**src/rtl/tcb_img_loader.sv**
```systemverilog
// Purpose : packs a serial 8-bit pixel stream into the 121-pixel image bus and starts the network once per frame.
// Latency : last pixel accepted at edge N -> img_source loaded at edge N+1, valid_top high in the following cycle.
// Backpr. : pix_ready drops while a complete frame waits for the network; it rises again the cycle after issue.
//
// Ports:
//   clk, rst            clock; synchronous active-low reset
//   pix_data/valid/last upstream pixel stream (valid/ready), pix_last marks the final pixel
//   pix_ready           loader can take a pixel this cycle
//   img_source          packed image, pixel k at [k*PW +: PW]
//   valid_top           one-cycle network start pulse
//   ready_top, number   network done pulse and its prediction
//   result/result_valid last captured prediction and its update pulse
//   frame_err           sticky short/long frame flag
module tcb_img_loader #(
  parameter int NPIX = 121,
  parameter int PW   = 8,
  parameter int CW   = 7
) (
  input  logic                 clk,
  input  logic                 rst,
  input  logic [PW-1:0]        pix_data,
  input  logic                 pix_valid,
  input  logic                 pix_last,
  output logic                 pix_ready,
  output logic [NPIX*PW-1:0]   img_source,
  output logic                 valid_top,
  input  logic                 ready_top,
  input  logic [31:0]          number,
  output logic [31:0]          result,
  output logic                 result_valid,
  output logic                 frame_err
);

  typedef enum logic {FILL, FULL} state_t;

  localparam logic [CW-1:0] LAST_IDX = CW'(NPIX - 1);

  state_t              state, state_nxt;
  logic [CW-1:0]       cnt, cnt_nxt;
  logic [NPIX*PW-1:0]  fill_buf;
  logic                busy;
  logic                accept;
  logic                issue;
  logic                err_set;

  assign pix_ready = (state == FILL);
  assign accept    = pix_valid && pix_ready;

  // State and pixel counter.
  always_ff @(posedge clk) begin
    if (!rst) begin
      state <= FILL;
      cnt   <= '0;
    end else begin
      state <= state_nxt;
      cnt   <= cnt_nxt;
    end
  end

  always_comb begin
    state_nxt = state;
    cnt_nxt   = cnt;
    issue     = 1'b0;
    err_set   = 1'b0;
    case (state)
      FILL: begin
        if (accept) begin
          if (cnt == LAST_IDX) begin
            // Frame-length boundary: either a clean end or a long frame.
            cnt_nxt = '0;
            if (pix_last) begin
              state_nxt = FULL;
            end else begin
              err_set = 1'b1;
            end
          end else if (pix_last) begin
            // Short frame: drop it and restart at slot 0.
            err_set = 1'b1;
            cnt_nxt = '0;
          end else begin
            cnt_nxt = cnt + 1'b1;
          end
        end
      end
      FULL: begin
        // A done pulse frees the network in the same cycle, so the next
        // frame can be issued without waiting for busy to clear.
        if (!busy || ready_top) begin
          issue     = 1'b1;
          state_nxt = FILL;
          cnt_nxt   = '0;
        end
      end
      default: begin
        state_nxt = FILL;
        cnt_nxt   = '0;
      end
    endcase
  end

  // Datapath: fill buffer, issue buffer, result capture and status flags.
  always_ff @(posedge clk) begin
    if (!rst) begin
      fill_buf     <= '0;
      img_source   <= '0;
      valid_top    <= 1'b0;
      busy         <= 1'b0;
      result       <= '0;
      result_valid <= 1'b0;
      frame_err    <= 1'b0;
    end else begin
      if (accept) begin
        fill_buf[cnt*PW +: PW] <= pix_data;
      end

      valid_top <= issue;
      if (issue) begin
        img_source <= fill_buf;
      end

      // ready_top is only meaningful while an inference is outstanding.
      result_valid <= ready_top && busy;
      if (ready_top && busy) begin
        result <= number;
      end

      if (issue) begin
        busy <= 1'b1;
      end else if (ready_top) begin
        busy <= 1'b0;
      end

      if (err_set) begin
        frame_err <= 1'b1;
      end
    end
  end

endmodule

```
**config.mk**
```make
export PLATFORM = asap7
export DESIGN_NAME = tcb_img_loader
export DESIGN_NICKNAME = d
export VERILOG_FILES = /design/src/rtl/tcb_img_loader.sv
export SDC_FILE = /design/constraint.sdc
export NUM_CORES = 2
export LEC_CHECK = 0
export BUFFER_PORTS_ARGS = -buffer_cell BUFx2_ASAP7_75t_R
export CORE_ASPECT_RATIO = 1.75
export CORE_MARGIN = 0.5
export CORE_UTILIZATION = 51
export CORNER = BC
export DETAILED_ROUTE_END_ITERATION = 12
export PLACE_DENSITY = 0.73
export SYNTH_ARGS = -nofsm -noshare
export SYNTH_HDL_FRONTEND = slang
export SYNTH_SLANG_ARGS = --single-unit
export TNS_END_PERCENT = 100
```
**constraint.sdc**
```tcl
# times in ps, capacitances in fF
create_clock -name clk -period 370 [get_ports clk]
set_clock_uncertainty 5 [all_clocks]
set_input_delay 18.5 -clock clk [delete_from_list [all_inputs] [get_ports clk]]
set_output_delay 18.5 -clock clk [all_outputs]
set_load 10 [all_outputs]
```
==> flow_metrics.tcl <==
set metrics [dict create \
    cp.required_ps 447 \
    syn-instance-count 8823 \
    synthDistinctLibCells 41 \
    die_h_um 64.0 \
    syn_area_per_cell_um2 0.131 \
    htreeDepth 3 \
    hold_viol 0 \
    grt_use_total 0.168 \
    rsz0062_at_grt "no" \
    rows 233 \
    async_reset_ff_frac 0 \
    initial_core_util 0.511 \
    critPathKind "flop to flop" \
    path_max_fanout 120 \
    synth_nets 8868 \
    final_common_cell "DFFHQNx1" \
    final_util 0.564 \
    cts_made_buffers 89 \
    power_leakage_nw 909 \
    min_period_over_period 1.12 \
    dr_wl_m3_um 16400 \
    max-slew-margin-rel -0.574 \
    grt_pass1_vias 72852 \
    clock_latency_ps 90 \
    setup_violations 94 \
    fp.dieW_um 37.0 \
    fillCellCount 11203 \
    synthAdderAreaFrac 0 \
    dr.first_iter.drc_count 2594 \
    synth_area_leader_cell "DFFHQNx1" \
    r2r_cells 4 \
    hold_depth 4 \
    status "finished, violations left" \
    overflow 0 \
    yosys.area_share.simple 0.198 \
    nets 9624 \
    tritoncts "built" \
    crit_top_cell "NOR2x2" \
    m2_length_um 11700 \
    yosys.area_share.xor_xnor 0.000985 \
    area_growth_pct 10.4 \
    ys_ff_latch 1980 \
    root_buffer "BUFx16f" \
    violations "slew limit, setup timing" \
    clock.fmax_ghz 2.42 \
    post_drt_wl_per_cell_um 3.39 \
    critPathCaptureType "flop" \
    grt_pass1_wl_um 48000 \
    maxCapViolations 0 \
    period_needed_ps 413 \
    vias 85843 \
    grt_max_degree 275 \
    place_congestion 0.612 \
    yosysSeqAreaShare 0.500 \
    core_area_mm2 0.00226 \
    p_total_mw 15.1 \
    postCtsSetupBuffers 0 \
    synth_comb_area_leader "simple AND/OR/NAND/NOR gates" \
    syn_area_mm2 0.00116 \
    routed_wl_um 34700 \
    routed.top_layer "M7" \
    slew_violations 321 \
    drc 0 \
    worst_path_largest_cell_delay_ps 82 \
    dp_hpwl_um 23900 \
    drive_gt1_frac 0.352 \
    hp-class "primary input to flop" \
    final_cell_mix "DFFHQNx1, INVx1, OA211x2" \
    dpl_cell_area_mm2 0.00120 \
    synthFlopType "DFFHQNx1" \
    ys.warnings.count 1 \
    synthTopCellsByArea "DFFHQNx1, OA211x2, NAND2x1, INVx1, BUFx2" \
    synth-compound-area-share 0.196 \
    hold_ws_ps 19.9 \
    setup_ws_ps -43.4 \
    cp_cell_sequence "NOR2x2 -> NOR2x2 -> BUFx6f -> OA211x2" \
    finalInstanceArea_mm2 0.00128 \
    wl_m4_um 5410 \
    crit_arrival_ps 491 \
    p_per_area_mw_per_mm2 11900 \
    netlist.area_leader.share 0.500 \
    critPathLaunchType "flop" \
    clk_pin_slew_ps 19 \
    cts_buffer_depth 3 \
    viasPerCell 8.39 \
    dieArea_mm2 0.00236 \
    io_pins 1049 \
    antenna_cells 0 \
    cts_num_sinks 1980 \
    drt_first_pass_iters 5 \
    worst_pin_slew_ps 504 \
    ant_nets 0 \
    numPortBuffers 1048 \
    crit_slowest_cell "OA211x2" \
    ir_drop_v 0.00715 \
]
[stage by stage]
stage | worst slack, ps | setup TNS, ps | cells
finish | -43.4 | -1832 | 10234
global route | 5.55 | 0 | 10234
CTS | 30.0 | 0 | 10231
detailed placement | 43.2 | 0 | 9806
global placement | 51.4 | 0 | 9806
floorplan | 93.0 | 0 | 8823
[power by group]
part	total [mW]	internal, mW	leakage (nW)	switching [mW]
combinational	0.417	0.104	532	0.312
sequential	8.05	8.05	327	0.00292
clock	6.68	3.75	49.8	2.93
total	15.1	11.9	909	3.24
[sequential cells by signal, indices dropped and copies added, names as in the netlist]
register and count:
frame_err 1, img_source 968, cnt 7, valid_top 1, result 32, result_valid 1
fill_buf 968, state 1, busy 1
[repair_timing]
action	CTS	global route
endpoints found under the setup margin	0	0
gates resized for setup	0	0
hold buffers	262	0
hold endpoints to repair	337	0
[cell usage after synthesis, types with 16 or more instances]
master	instances
BUFx6f	16
NOR2x1	215
OR2x2	28
AND4x1	66
AND5x1	16
AND2x2	174
DFFHQNx1	1980
BUFx3	65
NAND2x1	965
OA211x2	1360
AND3x1	552
OR4x1	31
INVx1	1406
AO21x1	476
OR3x1	473
OA21x2	191
OAI21x1	20
BUFx2	698
[worst max-delay path: cells and delay by family, from the launching register on]
kind	cells	cell delay (ps)
compound gates	1	82
simple gates	2	81
flops	1	55
buf+inv	1	29
[path summary, 6_finish.rpt]
kind | to | start | slack, ps
worst max register to register | img_source[846]$_SDFFE_PN0P_ | busy$_SDFFE_PN0P_ | -43
worst max-delay path | img_source[846]$_SDFFE_PN0P_ | busy$_SDFFE_PN0P_ | -43
worst min register to register | img_source[834]$_SDFFE_PN0P_ | fill_buf[834]$_SDFFE_PN0P_ | 38
worst min-delay path | fill_buf[105]$_SDFFE_PN0P_ | pix_data[1] | 20
[layer usage]
layer | track usage | vias to the layer above
M1 | - | 30658
M6 | 0.00125 | 12
M4 | 0.0655 | 835
M7 | 0.00159 | -
M5 | 0.0375 | 32
M2 | 0.386 | 46911
M3 | 0.334 | 7395
[cell type report]
class	count	area, µm²	share of cell area
inverter	1408	61.6	0.0483
sequential	1980	577	0.453
timing repair buffer	1451	112	0.0877
clock buffer	125	45.3	0.0355
clock inverter	38	5.57	0.00437
multi-input combinational	4649	456	0.358
tap	583	17.0	0.0133
[cells by family (layout without fill, tap and decap cells)]
family / after synthesis / in the layout
xor gates and xnor gates: 7 / 7
buffers and inverters: 2194 / 3022
and+or+nand+nor: 2564 / 2564
AOI/OAI and AO/OA: 2078 / 2078
DFF: 1980 / 1980
Power figures use the tool's default switching activity.
